$ cat config.mk
export PLATFORM = ihp-sg13g2
export DESIGN_NAME = interrupt_context_stack_flat
export DESIGN_NICKNAME = d
export VERILOG_FILES = /design/src/rtl/interrupt_context_stack_if.sv /design/src/rtl/interrupt_context_stack.sv /design/src/flat_wrapper.sv
export SDC_FILE = /design/constraint.sdc
export NUM_CORES = 1
export LEC_CHECK = 0
export ABC_CLOCK_PERIOD_IN_PS = 2300
export BUFFER_PORTS_ARGS = -buffer_cell sg13g2_buf_4
export CORE_MARGIN = 30
export CORE_UTILIZATION = 54
export DETAILED_ROUTE_END_ITERATION = 7
export PLACE_DENSITY = 0.75
export SYNTH_ARGS = -nofsm -noshare
export SYNTH_HDL_FRONTEND = slang
export SYNTH_SLANG_ARGS = --single-unit
$ cat constraint.sdc
create_clock -name clk -period 2.3 [get_ports clk]
set_clock_uncertainty 0.05 [all_clocks]
set_input_delay 0.23 -clock clk [delete_from_list [all_inputs] [get_ports clk]]
set_output_delay 0.23 -clock clk [all_outputs]
set_load 0.03 [all_outputs]
$ cat src/rtl/interrupt_context_stack_if.sv
// Controller-side handshake bundle for the interrupt context stack.
// Latency: none (wires only).
// Backpressure: none; o_busy tells the PC/decoder to hold while the stack sequences.
// Ports: i_* are driven by the controller/PC side, o_* by the context stack.
interface interrupt_context_stack_if #(
    parameter int WIDTH = 16,
    parameter int DEPTH = 8
);
    localparam int LW = $clog2(DEPTH + 1);

    logic             i_interrupt_enable;
    logic [WIDTH-1:0] i_interrupt_address;
    logic             i_recovery_enable;
    logic [WIDTH-1:0] i_pc;
    logic [WIDTH-1:0] i_flag;
    logic             i_error_clear;
    logic             o_busy;
    logic             o_pc_load;
    logic [WIDTH-1:0] o_pc_load_address;
    logic             o_flag_restore;
    logic [WIDTH-1:0] o_flag;
    logic [LW-1:0]    o_nest_level;
    logic             o_overflow;
    logic             o_underflow;

    modport master (
        output i_interrupt_enable, i_interrupt_address, i_recovery_enable,
               i_pc, i_flag, i_error_clear,
        input  o_busy, o_pc_load, o_pc_load_address, o_flag_restore,
               o_flag, o_nest_level, o_overflow, o_underflow
    );

    modport slave (
        input  i_interrupt_enable, i_interrupt_address, i_recovery_enable,
               i_pc, i_flag, i_error_clear,
        output o_busy, o_pc_load, o_pc_load_address, o_flag_restore,
               o_flag, o_nest_level, o_overflow, o_underflow
    );
endinterface

$ cat src/rtl/interrupt_context_stack.sv
// Pushes {flag, pc} on interrupt entry and pops it on return, then strobes a PC (and flag) load.
// Latency: event sampled at edge k -> SAVE/RESTORE k+1 -> load strobe k+2 -> IDLE k+3.
// Backpressure: one-deep pending flag per event type; o_busy holds the PC/decoder while sequencing.
// Ports: clk, rst (async active-high), bus (slave modport: controller inputs, load/flag/status outputs).
module interrupt_context_stack #(
    parameter int DEPTH = 8,
    parameter int WIDTH = 16
) (
    input  logic                       clk,
    input  logic                       rst,
    interrupt_context_stack_if.slave   bus
);
    localparam int SPW = $clog2(DEPTH + 1);
    localparam int AW  = $clog2(DEPTH);

    typedef enum logic [2:0] {
        S_IDLE,
        S_SAVE,
        S_VECTOR,
        S_RESTORE,
        S_RETURN
    } state_t;

    state_t             state, state_nxt;
    logic               int_q, rec_q;
    logic               pend_int, pend_rec;
    logic [WIDTH-1:0]   pend_vec;
    logic [SPW-1:0]     sp;
    logic [WIDTH-1:0]   ctx_pc, ctx_flag, ctx_vec;
    logic               overflow, underflow;
    logic [2*WIDTH-1:0] stack [DEPTH];

    logic               int_edge, rec_edge, int_req, rec_req;
    logic               take_int, take_rec, ovf_evt, unf_evt;
    logic               int_clr, rec_clr;
    logic [AW-1:0]      wr_idx, rd_idx;

    assign int_edge = bus.i_interrupt_enable & ~int_q;
    assign rec_edge = bus.i_recovery_enable & ~rec_q;
    assign int_req  = int_edge | pend_int;
    assign rec_req  = rec_edge | pend_rec;

    // Interrupt always wins in IDLE; a recovery waits for the next IDLE visit.
    assign int_clr  = (state == S_IDLE) && int_req;
    assign rec_clr  = (state == S_IDLE) && !int_req && rec_req;

    // sp is guarded to 0..DEPTH-1 in SAVE and 1..DEPTH in RESTORE, so truncation is safe.
    assign wr_idx   = AW'(sp);
    assign rd_idx   = AW'(sp - SPW'(1));

    always_ff @(posedge clk or posedge rst) begin
        if (rst) state <= S_IDLE;
        else     state <= state_nxt;
    end

    always_comb begin
        state_nxt = state;
        take_int  = 1'b0;
        take_rec  = 1'b0;
        ovf_evt   = 1'b0;
        unf_evt   = 1'b0;
        case (state)
            S_IDLE: begin
                if (int_req) begin
                    if (sp < SPW'(DEPTH)) begin
                        take_int  = 1'b1;
                        state_nxt = S_SAVE;
                    end else begin
                        ovf_evt   = 1'b1;
                    end
                end else if (rec_req) begin
                    if (sp != '0) begin
                        take_rec  = 1'b1;
                        state_nxt = S_RESTORE;
                    end else begin
                        unf_evt   = 1'b1;
                    end
                end
            end
            S_SAVE:    state_nxt = S_VECTOR;
            S_VECTOR:  state_nxt = S_IDLE;
            S_RESTORE: state_nxt = S_RETURN;
            S_RETURN:  state_nxt = S_IDLE;
            default:   state_nxt = S_IDLE;
        endcase
    end

    always_ff @(posedge clk or posedge rst) begin
        if (rst) begin
            // Previous samples reset high so a level held through reset is not an event.
            int_q     <= 1'b1;
            rec_q     <= 1'b1;
            pend_int  <= 1'b0;
            pend_rec  <= 1'b0;
            pend_vec  <= '0;
            sp        <= '0;
            ctx_pc    <= '0;
            ctx_flag  <= '0;
            ctx_vec   <= '0;
            overflow  <= 1'b0;
            underflow <= 1'b0;
        end else begin
            int_q <= bus.i_interrupt_enable;
            rec_q <= bus.i_recovery_enable;

            // A second edge while a request is already pending is dropped, vector included.
            if (int_clr) begin
                pend_int <= 1'b0;
            end else if (int_edge && !pend_int) begin
                pend_int <= 1'b1;
                pend_vec <= bus.i_interrupt_address;
            end

            if (rec_clr)       pend_rec <= 1'b0;
            else if (rec_edge) pend_rec <= 1'b1;

            // Vector is copied at acceptance so a new edge during SAVE cannot alter the load.
            if (take_int) begin
                ctx_pc   <= bus.i_pc;
                ctx_flag <= bus.i_flag;
                ctx_vec  <= pend_int ? pend_vec : bus.i_interrupt_address;
            end

            if (state == S_SAVE) sp <= sp + SPW'(1);

            if (state == S_RESTORE) begin
                sp                 <= sp - SPW'(1);
                {ctx_flag, ctx_pc} <= stack[rd_idx];
            end

            // Set has priority over clear.
            overflow  <= ovf_evt | (overflow  & ~bus.i_error_clear);
            underflow <= unf_evt | (underflow & ~bus.i_error_clear);
        end
    end

    // Storage array carries no reset; only sp qualifies its contents.
    always_ff @(posedge clk) begin
        if (state == S_SAVE) stack[wr_idx] <= {ctx_flag, ctx_pc};
    end

    // Outputs decode registered state only; reset forcing IDLE kills any in-flight strobe.
    assign bus.o_busy            = (state != S_IDLE);
    assign bus.o_pc_load         = (state == S_VECTOR) || (state == S_RETURN);
    assign bus.o_pc_load_address = (state == S_VECTOR) ? ctx_vec :
                                   (state == S_RETURN) ? ctx_pc  : '0;
    assign bus.o_flag_restore    = (state == S_RETURN);
    assign bus.o_flag            = (state == S_RETURN) ? ctx_flag : '0;
    assign bus.o_nest_level      = sp;
    assign bus.o_overflow        = overflow;
    assign bus.o_underflow       = underflow;
endmodule

$ cat src/flat_wrapper.sv
// flat-port wrapper written by rule: the top's interface ports become plain ports
module interrupt_context_stack_flat 
#(
    parameter int DEPTH = 8,
    parameter int WIDTH = 16
)
  (clk, rst, bus_i_interrupt_enable, bus_i_interrupt_address, bus_i_recovery_enable, bus_i_pc, bus_i_flag, bus_i_error_clear, bus_o_busy, bus_o_pc_load, bus_o_pc_load_address, bus_o_flag_restore, bus_o_flag, bus_o_nest_level, bus_o_overflow, bus_o_underflow);
  interrupt_context_stack_if #(.WIDTH(WIDTH), .DEPTH(DEPTH)) bus_i ();
  input  logic clk;
  input  logic rst;
  input wire logic [$bits(bus_i.i_interrupt_enable)-1:0] bus_i_interrupt_enable;
  input wire logic [$bits(bus_i.i_interrupt_address)-1:0] bus_i_interrupt_address;
  input wire logic [$bits(bus_i.i_recovery_enable)-1:0] bus_i_recovery_enable;
  input wire logic [$bits(bus_i.i_pc)-1:0] bus_i_pc;
  input wire logic [$bits(bus_i.i_flag)-1:0] bus_i_flag;
  input wire logic [$bits(bus_i.i_error_clear)-1:0] bus_i_error_clear;
  output wire logic [$bits(bus_i.o_busy)-1:0] bus_o_busy;
  output wire logic [$bits(bus_i.o_pc_load)-1:0] bus_o_pc_load;
  output wire logic [$bits(bus_i.o_pc_load_address)-1:0] bus_o_pc_load_address;
  output wire logic [$bits(bus_i.o_flag_restore)-1:0] bus_o_flag_restore;
  output wire logic [$bits(bus_i.o_flag)-1:0] bus_o_flag;
  output wire logic [$bits(bus_i.o_nest_level)-1:0] bus_o_nest_level;
  output wire logic [$bits(bus_i.o_overflow)-1:0] bus_o_overflow;
  output wire logic [$bits(bus_i.o_underflow)-1:0] bus_o_underflow;
  assign bus_i.i_interrupt_enable = bus_i_interrupt_enable;
  assign bus_i.i_interrupt_address = bus_i_interrupt_address;
  assign bus_i.i_recovery_enable = bus_i_recovery_enable;
  assign bus_i.i_pc = bus_i_pc;
  assign bus_i.i_flag = bus_i_flag;
  assign bus_i.i_error_clear = bus_i_error_clear;
  assign bus_o_busy = bus_i.o_busy;
  assign bus_o_pc_load = bus_i.o_pc_load;
  assign bus_o_pc_load_address = bus_i.o_pc_load_address;
  assign bus_o_flag_restore = bus_i.o_flag_restore;
  assign bus_o_flag = bus_i.o_flag;
  assign bus_o_nest_level = bus_i.o_nest_level;
  assign bus_o_overflow = bus_i.o_overflow;
  assign bus_o_underflow = bus_i.o_underflow;
  interrupt_context_stack #(.DEPTH(DEPTH), .WIDTH(WIDTH)) u_core (.clk(clk), .rst(rst), .bus(bus_i));
endmodule
# == Word level (Yosys, flattened, before mapping) ==
# Memories as Yosys holds them, arrays and structs flattened.
# Index checks and enable logic that the tools add are counted.
# W data, S select, Z words.
# word_totals
in_bits,53
word_cells,82
n_memories,1
mem_bits_rw,256
regBits,77
out_inout_bits,41
# memory_table
memory,depth,word_bits,read_ports,rd_clocked_by_memory_dff,wr,line,rtl
u_core.stack,8,32,1,0,1,interrupt_context_stack.sv:31,logic [2*WIDTH-1:0] stack [DEPTH];
# classes
n_reduce_logical,16
n_eq_ne,7
muxes,31
n_addsub,2
magnitude_cmp,1
n_bitwise,12
# op_table
op,count
$mux W16,8
$mux W1,16
$mux W3,4
$pmux W3 S3,1
$mux W4,2
$reduce_bool A2 Y1,4
$eq A3 B2 Y1 const B,2
$add A4 B1 Y4 const B,1
$and A1 B1 Y1,4
$logic_and A1 B1 Y1,4
$lt A4 B4 Y1 const B,1
$not A1 Y1,4
$or A1 B1 Y1,4
$reduce_bool A4 Y1,1
$sub A4 B1 Y4 const B,1
$eq A3 B1 Y1 const B,1
$eq A3 B3 Y1 const B,1
$logic_not A3 Y1,1
$ne A3 B1 Y1 const B,1
$ne A3 B2 Y1 const B,1
$ne A3 B3 Y1 const B,1
$reduce_and A3 Y1,1
$reduce_bool A3 Y1,1
$logic_not A1 Y1,2
other kinds (2),2

# == Logic depth before layout (Yosys ltp) ==
# Gate-level depths: netlist of the first run.
# depth
depth_word,7
depth_mapped,10
depth_no_buf,6

# == Least setup slack after synthesis of the first run ==
# Ideal clock, no wire load.
# synth_timing
kind,register -> register
start,reg u_core.sp[0] (netlist: u_core.bus.o_nest_level[0])
end,mem u_core.stack[3][17] in the netlist's numbering
t_arrival_ps,1141
path_buffers,3
path_stages_with_launch,7
setup_time_ps,122
slack_ps,986
required_ps,2128
period_less_slack_ps,1314
cell_sequence,dfrbpq_1 buf_4 buf_8 nand2_2 nor4_2 buf_8 mux2_1
# synth_rtl
element,line,rtl
from (decl),interrupt_context_stack.sv:28,logic [SPW-1:0] sp;
from (signal assigned),interrupt_context_stack.sv:124,if (state == S_SAVE) sp <= sp + SPW'(1);
from (signal assigned),interrupt_context_stack.sv:127,sp <= sp - SPW'(1);
to (decl),interrupt_context_stack.sv:31,
# No word-level cell before the write port.

# == Final worst setup path of the first run ==
# layout_timing
start,reg u_core.state[1]
end,out bus_o_pc_load_address[3]
# layout_between
elab_chain_cells,3
word_cells_on_any_way,4
classes_between,eq/ne: 2; mux: 2
# layout_rtl
element,line,rtl
from (decl),interrupt_context_stack.sv:24,"state_t state, state_nxt;"
from (signal assigned),interrupt_context_stack.sv:53,else state <= state_nxt;
$eq A3 B3 Y1,interrupt_context_stack.sv:146,(state == S_RETURN) ? ctx_pc : '0;
$mux W16,interrupt_context_stack.sv:146,
$mux W16 *,interrupt_context_stack.sv:145,assign bus.o_pc_load_address = (state == S_VECTOR) ? ctx_vec :
to (decl),flat_wrapper.sv:19,output wire logic [$bits(bus_i.o_pc_load_address)-1:0] bus_o_pc_load_address;
# Mark *: on every way between the ends. The rest lies on a longest branch, timed or not.

==> results of run 1 <==
[final cells by class]
| type | instances | area, um2 | share of cell area, % |
|---|---|---|---|
| clock buffers | 58 | 2410 | 7.27 |
| tie cells | 256 | 1860 | 5.60 |
| flip-flops and latches | 333 | 16300 | 49.2 |
| multi-input cells | 703 | 9870 | 29.8 |
| repair buffers | 235 | 2430 | 7.32 |
| inverters | 52 | 294 | 0.886 |
[synth_stat cells, types with 2 or more instances]
cell | n | area [um2]
or3_1 | 2 | 25.4
or2_1 | 2 | 18.1
nor2b_1 | 26 | 236
nand3_1 | 5 | 45.4
buf_16 | 3 | 136
nand2_2 | 2 | 21.8
inv_4 | 2 | 21.8
buf_4 | 31 | 450
and2_1 | 21 | 191
nor2_1 | 31 | 225
buf_2 | 30 | 272
nand2_1 | 87 | 631
mux4_1 | 55 | 2100
buf_1 | 47 | 341
a22oi_1 | 70 | 759
buf_8 | 18 | 425
a221oi_1 | 10 | 145
nand2b_1 | 8 | 72.6
mux2_1 | 201 | 3650
nor3_1 | 7 | 63.5
nor3_2 | 5 | 81.6
xnor2_1 | 4 | 58.1
dfrbpq_1 | 333 | 16300
a21oi_1 | 38 | 345
o21ai_1 | 122 | 1110
inv_1 | 50 | 272
[metrics by stage]
step | hold WS [ps] | setup WS [ps]
floorplan | 212 | 474
global placement | 222 | 512
detailed placement | 226 | 448
CTS | 6.08 | 336
global route | 14.2 | 211
finish | 51.0 | 389
[logic make-up (layout without fill, tap and decap cells)]
logic type | after synthesis | count (layout)
compound gates | 242 | 242
xor+xnor | 5 | 5
buf+inv | 181 | 345
flops | 333 | 333
mux | 256 | 256
other cells | 1 | 256
simple gates | 200 | 200
[worst max-delay path, cell delays in order (launching register included)]
cell and delay, ps:
dfrbpq_1 190, buf_1 170, inv_1 80, nor3_2 340, buf_1 250, a22oi_1 100
inv_1 60, buf_4 110
[flip-flops by register name (all words and copies together) (netlist names)]
name                     flops
u_core.bus.o_overflow        1
u_core.ctx_flag             16
u_core.rec_q                 1
u_core.pend_rec              1
u_core.ctx_vec              16
u_core.stack               256
u_core.int_q                 1
u_core.pend_vec             16
u_core.ctx_pc               16
u_core.state                 3
u_core.pend_int              1
u_core.bus.o_underflow       1
u_core.bus.o_nest_level      4
[path summary, 6_finish.rpt]
check	slack (ps)	cells past startpoint	startpoint	to
max in group asynchronous	1380	4	rst	u_core.ctx_flag[5]
max reg2reg	440	6	u_core.state[2]	u_core.stack[5][20]
max	390	7	u_core.state[1]	bus_o_pc_load_address[3]
min	50	2	bus_i_interrupt_address[7]	u_core.pend_vec[7]
min reg2reg	230	2	u_core.stack[4][31]	u_core.stack[4][31]
min in group asynchronous	200	2	rst	u_core.ctx_flag[4]
[timing repair]
| action | 4_1_cts | 5_1_grt |
|---|---|---|
| endpoints found under the hold margin | 2 | 1 |
| endpoints found under the setup margin | 0 | 0 |
| hold buffers | 2 | 1 |
| setup buffers | 0 | 0 |
[layer usage]
metal	vias up	global-route usage, %	part of all wire, %
Metal1	5214	-	-
Metal2	4805	19.1	51
Metal3	161	13.8	47
Metal4	4	0.0558	1.8
Metal5	-	0.0326	0.15
[where the power goes]
| group | internal [W] | switching, W |
|---|---|---|
| clock | 0.00333 | 0.00169 |
| sequential | 0.0115 | 0.00124 |
| combinational | 0.00308 | 0.00274 |
==> flow_summary.json, run 1 <==
{
  "cap_violations": 0,
  "ant_nets": 0,
  "cts-root-buf": "buf_8",
  "dpl_cell_area_um2": 30700,
  "synth_area_um2": 28100,
  "rsz0062_at_grt": "no",
  "hold_viol_final": 0,
  "drv_fanout": 0,
  "fp.dieArea_um2": 83000,
  "dp_hpwl_mm": 38.9,
  "gp_congestion": 0.514,
  "drv_slew": 0,
  "min_period_ps": 1910,
  "grt_max_degree": 9,
  "clkTransAtPathRegs_ps": 30,
  "setup_tns_ps": 0,
  "cts-buffers-inserted": 51,
  "htree_levels": 3,
  "ys_seq_area_share_pct": 58.0,
  "powerDensity_nw_per_um2": 712,
  "outcome": "finished, final reports clean",
  "wl_mm": 52.4,
  "cp.arrival_ps": 1630,
  "critPathRequiredTime_ps": 2020,
  "port_buffers": 93,
  "yosys.area_share.simple_pct": 5.94,
  "syn_avg_cell_area_um2": 23.1,
  "fin_total_pwr_w": 0.0236,
  "clock_latency_ps": 320,
  "synthXorXnorAreaFrac_pct": 0.258,
  "drc": 0,
  "ir_worst_vdd_mv": 7.83,
  "vias_per_cell": 6.22,
  "pin_count": 94,
  "final_common_cell": "dfrbpq_1",
  "muxShareOfSynthArea_pct": 20.4,
  "final_nets": 1685,
  "ys.flop_type": "dfrbpq_1",
  "fmax_mhz": 523,
  "synth_compound_area_share_pct": 8.48,
  "drive_above_1_share_pct": 10.6,
  "die_h_um": 288,
  "placed_cells": 1576,
  "final_cell_mix": "333 x dfrbpq_1, 256 x tiehi, 201 x mux2_1",
  "track_usage_pct": 8.13,
  "start_util_pct": 54.5,
  "endpoint_kind": "output port",
  "fin_area_um2": 33200,
  "antenna_found_initial": 0,
  "tritoncts": "done",
  "p_leak_nw": 1410,
  "rows": 60,
  "grt_pass1_vias": 11000,
  "grt-ovfl-total": 0,
  "cts_buffer_depth": 3,
  "core-area_um2": 51600,
  "post_drt_wl_per_cell_um": 32.0,
  "synth_comb_area_leader": "multiplexers",
  "dieWidth_um": 288,
  "synthDistinctLibCells": 34,
  "synth-seq-cells": 333,
  "cts_sinks": 333,
  "startpoint_type": "flop",
  "max_slew_margin_pct": 76.4,
  "nWellTaps": 0,
  "yosys_warnings": 1,
  "netlist_instances": 1218,
  "fillers": 2334,
  "syn2layout_area_growth_pct": 18.0,
  "ctsResizeCount": 0,
  "dr.pass1.iters": 5,
  "wl_metal3_mm": 24.5,
  "wl_metal4_um": 946,
  "path_class": "flop to output port",
  "finish.utilization_pct": 64.3,
  "final_cells": 1637,
  "drt_iter0_drc": 626,
  "tightestPinTransition_ps": 592,
  "path_max_fanout": 8,
  "vias": 10200,
  "worstHoldPathType": "primary input to flop",
  "antenna_cells": 0,
  "setup_violations": 0,
  "metal2_length_mm": 26.9,
  "grt_pass1_wl_mm": 80.0,
  "fin_crit_sh_pct": 83.1
}
Power figures use the tool's default switching activity.
==> inputs of run 2 (changes only) <==
- ABC_AREA: not set -> 1
- ABC_CLOCK_PERIOD_IN_PS: 2300 -> 1600
- PLACE_DENSITY: 0.75 -> 0.78
- clock period: 2.3 -> 1.6 ns (I/O delays scaled with it)
==> run 2 against run 1 <==
- global-route usage increased by 1.5 points
- clock power increased by 45%
- first-iteration DRC count increased by 23%
- synthesized cell count is 53% higher
- worst hold slack got worse by 17 ps
- non-clock buffer count up 153
- clock-buffer cell count stayed put
- wire length is 22% higher
- critical path type is now flop to flop
- critical endpoint is now u_core.stack[3][7]
==> flow_summary.json, run 2 <==
{
  "synthTopCellsByCount": "563 x nand2_1, 371 x o21ai_1, 333 x dfrbpq_1",
  "tritoncts": "done",
  "wl_metal4_mm": 2.90,
  "seq_power_share_pct": 50.8,
  "hold_viol_final": 0,
  "dp_hpwl_mm": 48.7,
  "drt_iter0_drc": 772,
  "reg2reg_depth": 6,
  "grt_pass1_wl_mm": 97.1,
  "startpoint_type": "flop",
  "clkTransAtPathRegs_ps": 30,
  "outcome": "finished, final reports clean",
  "rows": 61,
  "path_max_fanout": 8,
  "largest_register_ff_count": 256,
  "final_common_cell": "nand2_1",
  "cap_violations": 0,
  "fmax_mhz": 651,
  "power_switching_w": 0.0104,
  "port_buffers": 93,
  "rsz0062_at_grt": "no",
  "synth_area_um2": 28900,
  "nWellTaps": 0,
  "cts_buffer_depth": 3,
  "dr.pass1.iters": 5,
  "gp_congestion": 0.520,
  "grt_pass1_vias": 14100,
  "cts-root-buf": "buf_8",
  "seq_area_um2": 16300,
  "post-synth-top-count-cell": "nand2_1",
  "synth-seq-cells": 333,
  "setup_violations": 0,
  "critPathRequiredTime_ps": 1730,
  "ir_worst_vdd_mv": 22.4,
  "syn_avg_cell_area_um2": 15.5,
  "core-area_um2": 53200,
  "antenna_cells": 0,
  "final_cells": 2443,
  "wl_mm": 63.8,
  "grt-ovfl-total": 0,
  "post_drt_wl_per_cell_um": 26.1,
  "ant_nets": 0,
  "internal_power_w": 0.0251,
  "final_cell_mix": "558 x nand2_1, 371 x o21ai_1, 331 x dfrbpq_1",
  "die_h_um": 291,
  "ys.flop_type": "dfrbpq_1",
  "max_slew_margin_pct": 86.0,
  "comb_power_share_pct": 28.7,
  "yosysTopAreaCellShare_pct": 56.5,
  "cp.arrival_ps": 1670,
  "antenna_found_initial": 0,
  "endpoint_kind": "flop",
  "timing.rr.end": "u_core.stack[3][7]",
  "p_sw_share_pct": 29.3,
  "drv_slew": 0,
  "grt_max_degree": 9,
  "metal2_length_mm": 32.4,
  "fin_crit_sh_pct": 96.0,
  "cp-endpoint": "u_core.stack[3][7]",
  "path_class": "flop to flop",
  "yosys_warnings": 1,
  "netlist_instances": 1865,
  "drive_above_1_share_pct": 11.4,
  "cts-buffers-inserted": 51,
  "cts_sinks": 333,
  "placed_cells": 2359,
  "vias": 14100,
  "p_leak_nw": 1330,
  "track_usage_pct": 9.62,
  "drv_fanout": 0,
  "synthDistinctLibCells": 25,
  "largest-register": "u_core.stack",
  "synth_top_area_cell": "dfrbpq_1",
  "fp.dieArea_um2": 84800,
  "min_period_ps": 1540,
  "drc": 0,
  "setup_tns_ps": 0,
  "final_nets": 2491,
  "r2r-start": "u_core.state[0]",
  "r2r_setup_slack_ps": 60,
  "clock_latency_ps": 320,
  "worstHoldPathType": "primary input to flop",
  "syn2layout_area_growth_pct": 24.8,
  "pin_count": 94,
  "worstSetupStartpoint": "u_core.state[0]",
  "powerDensity_nw_per_um2": 984,
  "ys_seq_area_share_pct": 56.5,
  "hold_slack_ps": 33.9,
  "vias_per_cell": 5.76,
  "start_util_pct": 54.2,
  "multi_input_area_um2": 10800,
  "yosys-top-cells-area": "dfrbpq_1 57%, nand2_1 14%, o21ai_1 12%",
  "wl_metal3_mm": 28.5,
  "tightestPinTransition_ps": 352,
  "htree_levels": 3,
  "power_frac_clock_pct": 20.5,
  "fillers": 2484,
  "dieWidth_um": 291
}
## run 2: worst min-delay path by stage
stage                                 from  depth (start not counted)                   to  slack, ps
global placement       u_core.stack[7][24]                          2  u_core.stack[7][24]        230
global route                bus_i_flag[13]                          3  u_core.ctx_flag[13]         30
finish                      bus_i_flag[13]                          3  u_core.ctx_flag[13]         30
detailed placement     u_core.stack[2][24]                          2  u_core.stack[2][24]        230
CTS                         bus_i_flag[13]                          3  u_core.ctx_flag[13]         20
floorplan           bus_i_interrupt_enable                          1         u_core.int_q        160
## run 2: logic make-up after synthesis
kind of cell              Yosys count  synth area share (%)
buffers and inverters             239                  6.03
xor gates and xnor gates            4                 0.201
and+or+nand+nor                   803                  21.1
AOI/OAI and AO/OA                 470                  15.2
DFF                               333                  56.5
other                               1                0.0251
muxes                              15                 0.943
## run 2: metrics by stage
step	setup slack [ps]	cell area [um2]	total power [W]	utilization, %
2_1_floorplan	170	30700	0.0242	-
3_3_place_gp	32.8	33200	0.0275	62.3
3_5_place_dp	-77.5	33200	0.0279	62.3
4_1_cts	1.98	36000	0.0353	67.5
5_1_grt	4.77	36000	0.0371	67.7
6_report	64.3	36000	0.0354	67.7
## run 2: power by group through the flow
stage	Sequential [W]	Combinational [W]	Clock, W
6_report	0.0180	0.0102	0.00728
5_1_grt	0.0182	0.0113	0.00756
4_1_cts	0.0180	0.0100	0.00727
3_5_place_dp	0.0180	0.00987	0
3_3_place_gp	0.0179	0.00956	0
2_1_floorplan	0.0176	0.00657	0
## run 2: layout make-up
class / count / area share, %
inverter: 116 / 1.79
timing repair buffer: 388 / 11.0
tie: 256 / 5.16
sequential: 333 / 45.3
multi-input combinational: 1292 / 30.1
clock buffer: 58 / 6.70
## run 2: layer usage
layer | share of wire [%] | global-route usage (%) | up-vias
Metal1 | - | - | 7182
Metal2 | 51 | 23.8 | 6416
Metal3 | 45 | 15.5 | 476
Metal4 | 4.5 | 0.0403 | 8
Metal5 | 0.024 | 0 | -
## run 2: timing repair
action,4_1_cts,5_1_grt
resized for setup,6,17
setup endpoints to repair,56,163
pin swaps,4,3
endpoints found under the hold margin,20,0
hold buffers,19,0
setup buffers,6,2
## run 2: worst max-delay path: stages (launching register included)
cell	delay, ps
dfrbpq_1	240
nand2_2	150
nor2_2	180
nand3_1	350
buf_4	190
buf_2	120
o21ai_1	100
==> inputs of run 3 (changes only) <==
- ABC_CLOCK_PERIOD_IN_PS: 1600 -> 2000
- CORE_UTILIZATION: 54 -> 49
- PLACE_DENSITY: 0.78 -> 0.69
- SKIP_CTS_REPAIR_TIMING: not set -> 1
- clock period: 1.6 -> 2 ns (I/O delays scaled with it)
==> run 3 against run 2 <==
- final cell count fell by 2.6%
- clock-buffer cell count stayed put
- die area rose by 8.1%
- setup slack better by 150 ps
- clock power fell by 20%
- non-clock buffer count fell by 64
- flip-flop and latch count did not move
- first-iteration DRC count fell by 18%
- sequential share of layout area rose by 1.1 points
- critical path type unchanged
- highest routed layer unchanged
==> flow_summary.json, run 3 (synthesis gave the netlist of run 2 again) <==
{
  "outcome": "finished, final reports clean",
  "nWellTaps": 0,
  "min_period_ps": 1780,
  "core-area_um2": 58600,
  "post_drt_wl_per_cell_um": 26.8,
  "grt.busiest_layer": "Metal2",
  "final_cells": 2379,
  "drc": 0,
  "cts_buffer_depth": 3,
  "powerDensity_nw_per_um2": 797,
  "largest-register": "u_core.stack",
  "start_util_pct": 49.2,
  "track_usage_pct": 8.85,
  "gp_congestion": 0.510,
  "dp_hpwl_mm": 49.0,
  "path_max_fanout": 8,
  "clock_latency_ps": 330,
  "setup_violations": 0,
  "grt_pass1_vias": 13800,
  "drive_above_1_share_pct": 9.63,
  "cts-buffers-inserted": 51,
  "max_slew_margin_pct": 86.1,
  "final_common_cell": "nand2_1",
  "drv_slew": 0,
  "drt_iter0_drc": 636,
  "tightestPinTransition_ps": 349,
  "pin_count": 94,
  "fin_crit_sh_pct": 89.2,
  "p_leak_nw": 1680,
  "final_nets": 2427,
  "startpoint_type": "flop",
  "port_buffers": 93,
  "dr.pass1.iters": 5,
  "hold_slack_ps": 21.5,
  "fin_total_pwr_w": 0.0281,
  "die_h_um": 303,
  "ant_nets": 0,
  "syn2layout_area_growth_pct": 21.9,
  "clkTransAtPathRegs_ps": 30,
  "worstHoldPathType": "primary input to flop",
  "cts-root-buf": "buf_8",
  "vias": 13600,
  "grt_max_degree": 9,
  "cap_violations": 0,
  "setup_tns_ps": 0,
  "rows": 64,
  "fmax_mhz": 561,
  "ir_worst_vdd_mv": 17.6,
  "finish.utilization_pct": 60.0,
  "cp-endpoint": "u_core.stack[6][30]",
  "cp.arrival_ps": 1920,
  "r2r_setup_slack_ps": 220,
  "path_class": "flop to flop",
  "worstSetupStartpoint": "u_core.state[0]",
  "grt-ovfl-total": 0,
  "final_cell_mix": "563 x nand2_1, 371 x o21ai_1, 333 x dfrbpq_1",
  "wl_mm": 63.9,
  "htree_levels": 3,
  "grt_pass1_wl_mm": 96.4,
  "hold_viol_final": 0,
  "tritoncts": "done",
  "grt_util_metal3_pct": 15.4,
  "dieWidth_um": 303,
  "reg2reg_depth": 7,
  "antenna_found_initial": 0,
  "cts_sinks": 333,
  "r2r-start": "u_core.state[0]",
  "drv_fanout": 0,
  "antenna_cells": 0,
  "endpoint_kind": "flop",
  "grt_use_metal2_pct": 20.4,
  "placed_cells": 2318,
  "use_metal4_pct": 0.152,
  "fp.dieArea_um2": 91600,
  "largest_register_ff_count": 256,
  "vias_per_cell": 5.71,
  "rsz0062_at_grt": "no",
  "timing.rr.end": "u_core.stack[6][30]",
  "critPathRequiredTime_ps": 2140
}
[run 3: cell count changes in the layout (fill, tap and decap cells not counted), moves of 3 or more]
| cell | delta |
|---|---|
| buf_8 | -3 |
| nand2_2 | -5 |
| dlygate4sd3_1 | -16 |
| buf_4 | -12 |
| buf_2 | -22 |
| buf_1 | -11 |
| nand2_1 | +5 |
[run 3: stage by stage]
| stage | worst slack [ps] | cell area (um2) |
|---|---|---|
| after CTS | -71.8 | 35100 |
| after global routing | 24.1 | 35200 |
| after detailed placement | 232 | 32700 |
| after floorplan | 204 | 30700 |
| final | 217 | 35200 |
| after global placement | 212 | 32700 |
[run 3: where the power goes]
part | switching [W] | internal (W) | total, W
logic | 0.00515 | 0.00276 | 0.00790
registers | 0.00105 | 0.0133 | 0.0143
clock network | 0.00199 | 0.00383 | 0.00583
total | 0.00820 | 0.0199 | 0.0281
[run 3: final cells by class]
cell class	count	area [um2]
repair buffers	324	3170
multi-input cells	1292	10800
clock buffers	58	2410
flip-flops and latches	333	16300
fillers	3105	23400
inverters	116	639
tie cells	256	1860
[run 3: critical path: stages (launching register included)]
cell	delay, ps
dfrbpq_1	230
nand2_2	130
nor2_1	250
buf_1	170
nand3_1	300
buf_1	230
buf_1	180
o21ai_1	120
[run 3: how the worst min path moves through the flow]
stage,slack [ps],from,cells past startpoint,endpoint
floorplan,200,bus_i_interrupt_enable,1,u_core.int_q
global placement,230,u_core.stack[4][11],2,u_core.stack[4][11]
detailed placement,230,u_core.stack[4][1],2,u_core.stack[4][1]
CTS,-80,bus_i_recovery_enable,2,u_core.rec_q
global route,1,bus_i_interrupt_address[3],3,u_core.pend_vec[3]
finish,20,bus_i_interrupt_address[15],3,u_core.pend_vec[15]
[run 3: layer usage]
layer	routed length, um	up-vias
Metal3	30400	300
Metal5	19	-
Metal4	2170	2
Metal1	-	7056
Metal2	31300	6226
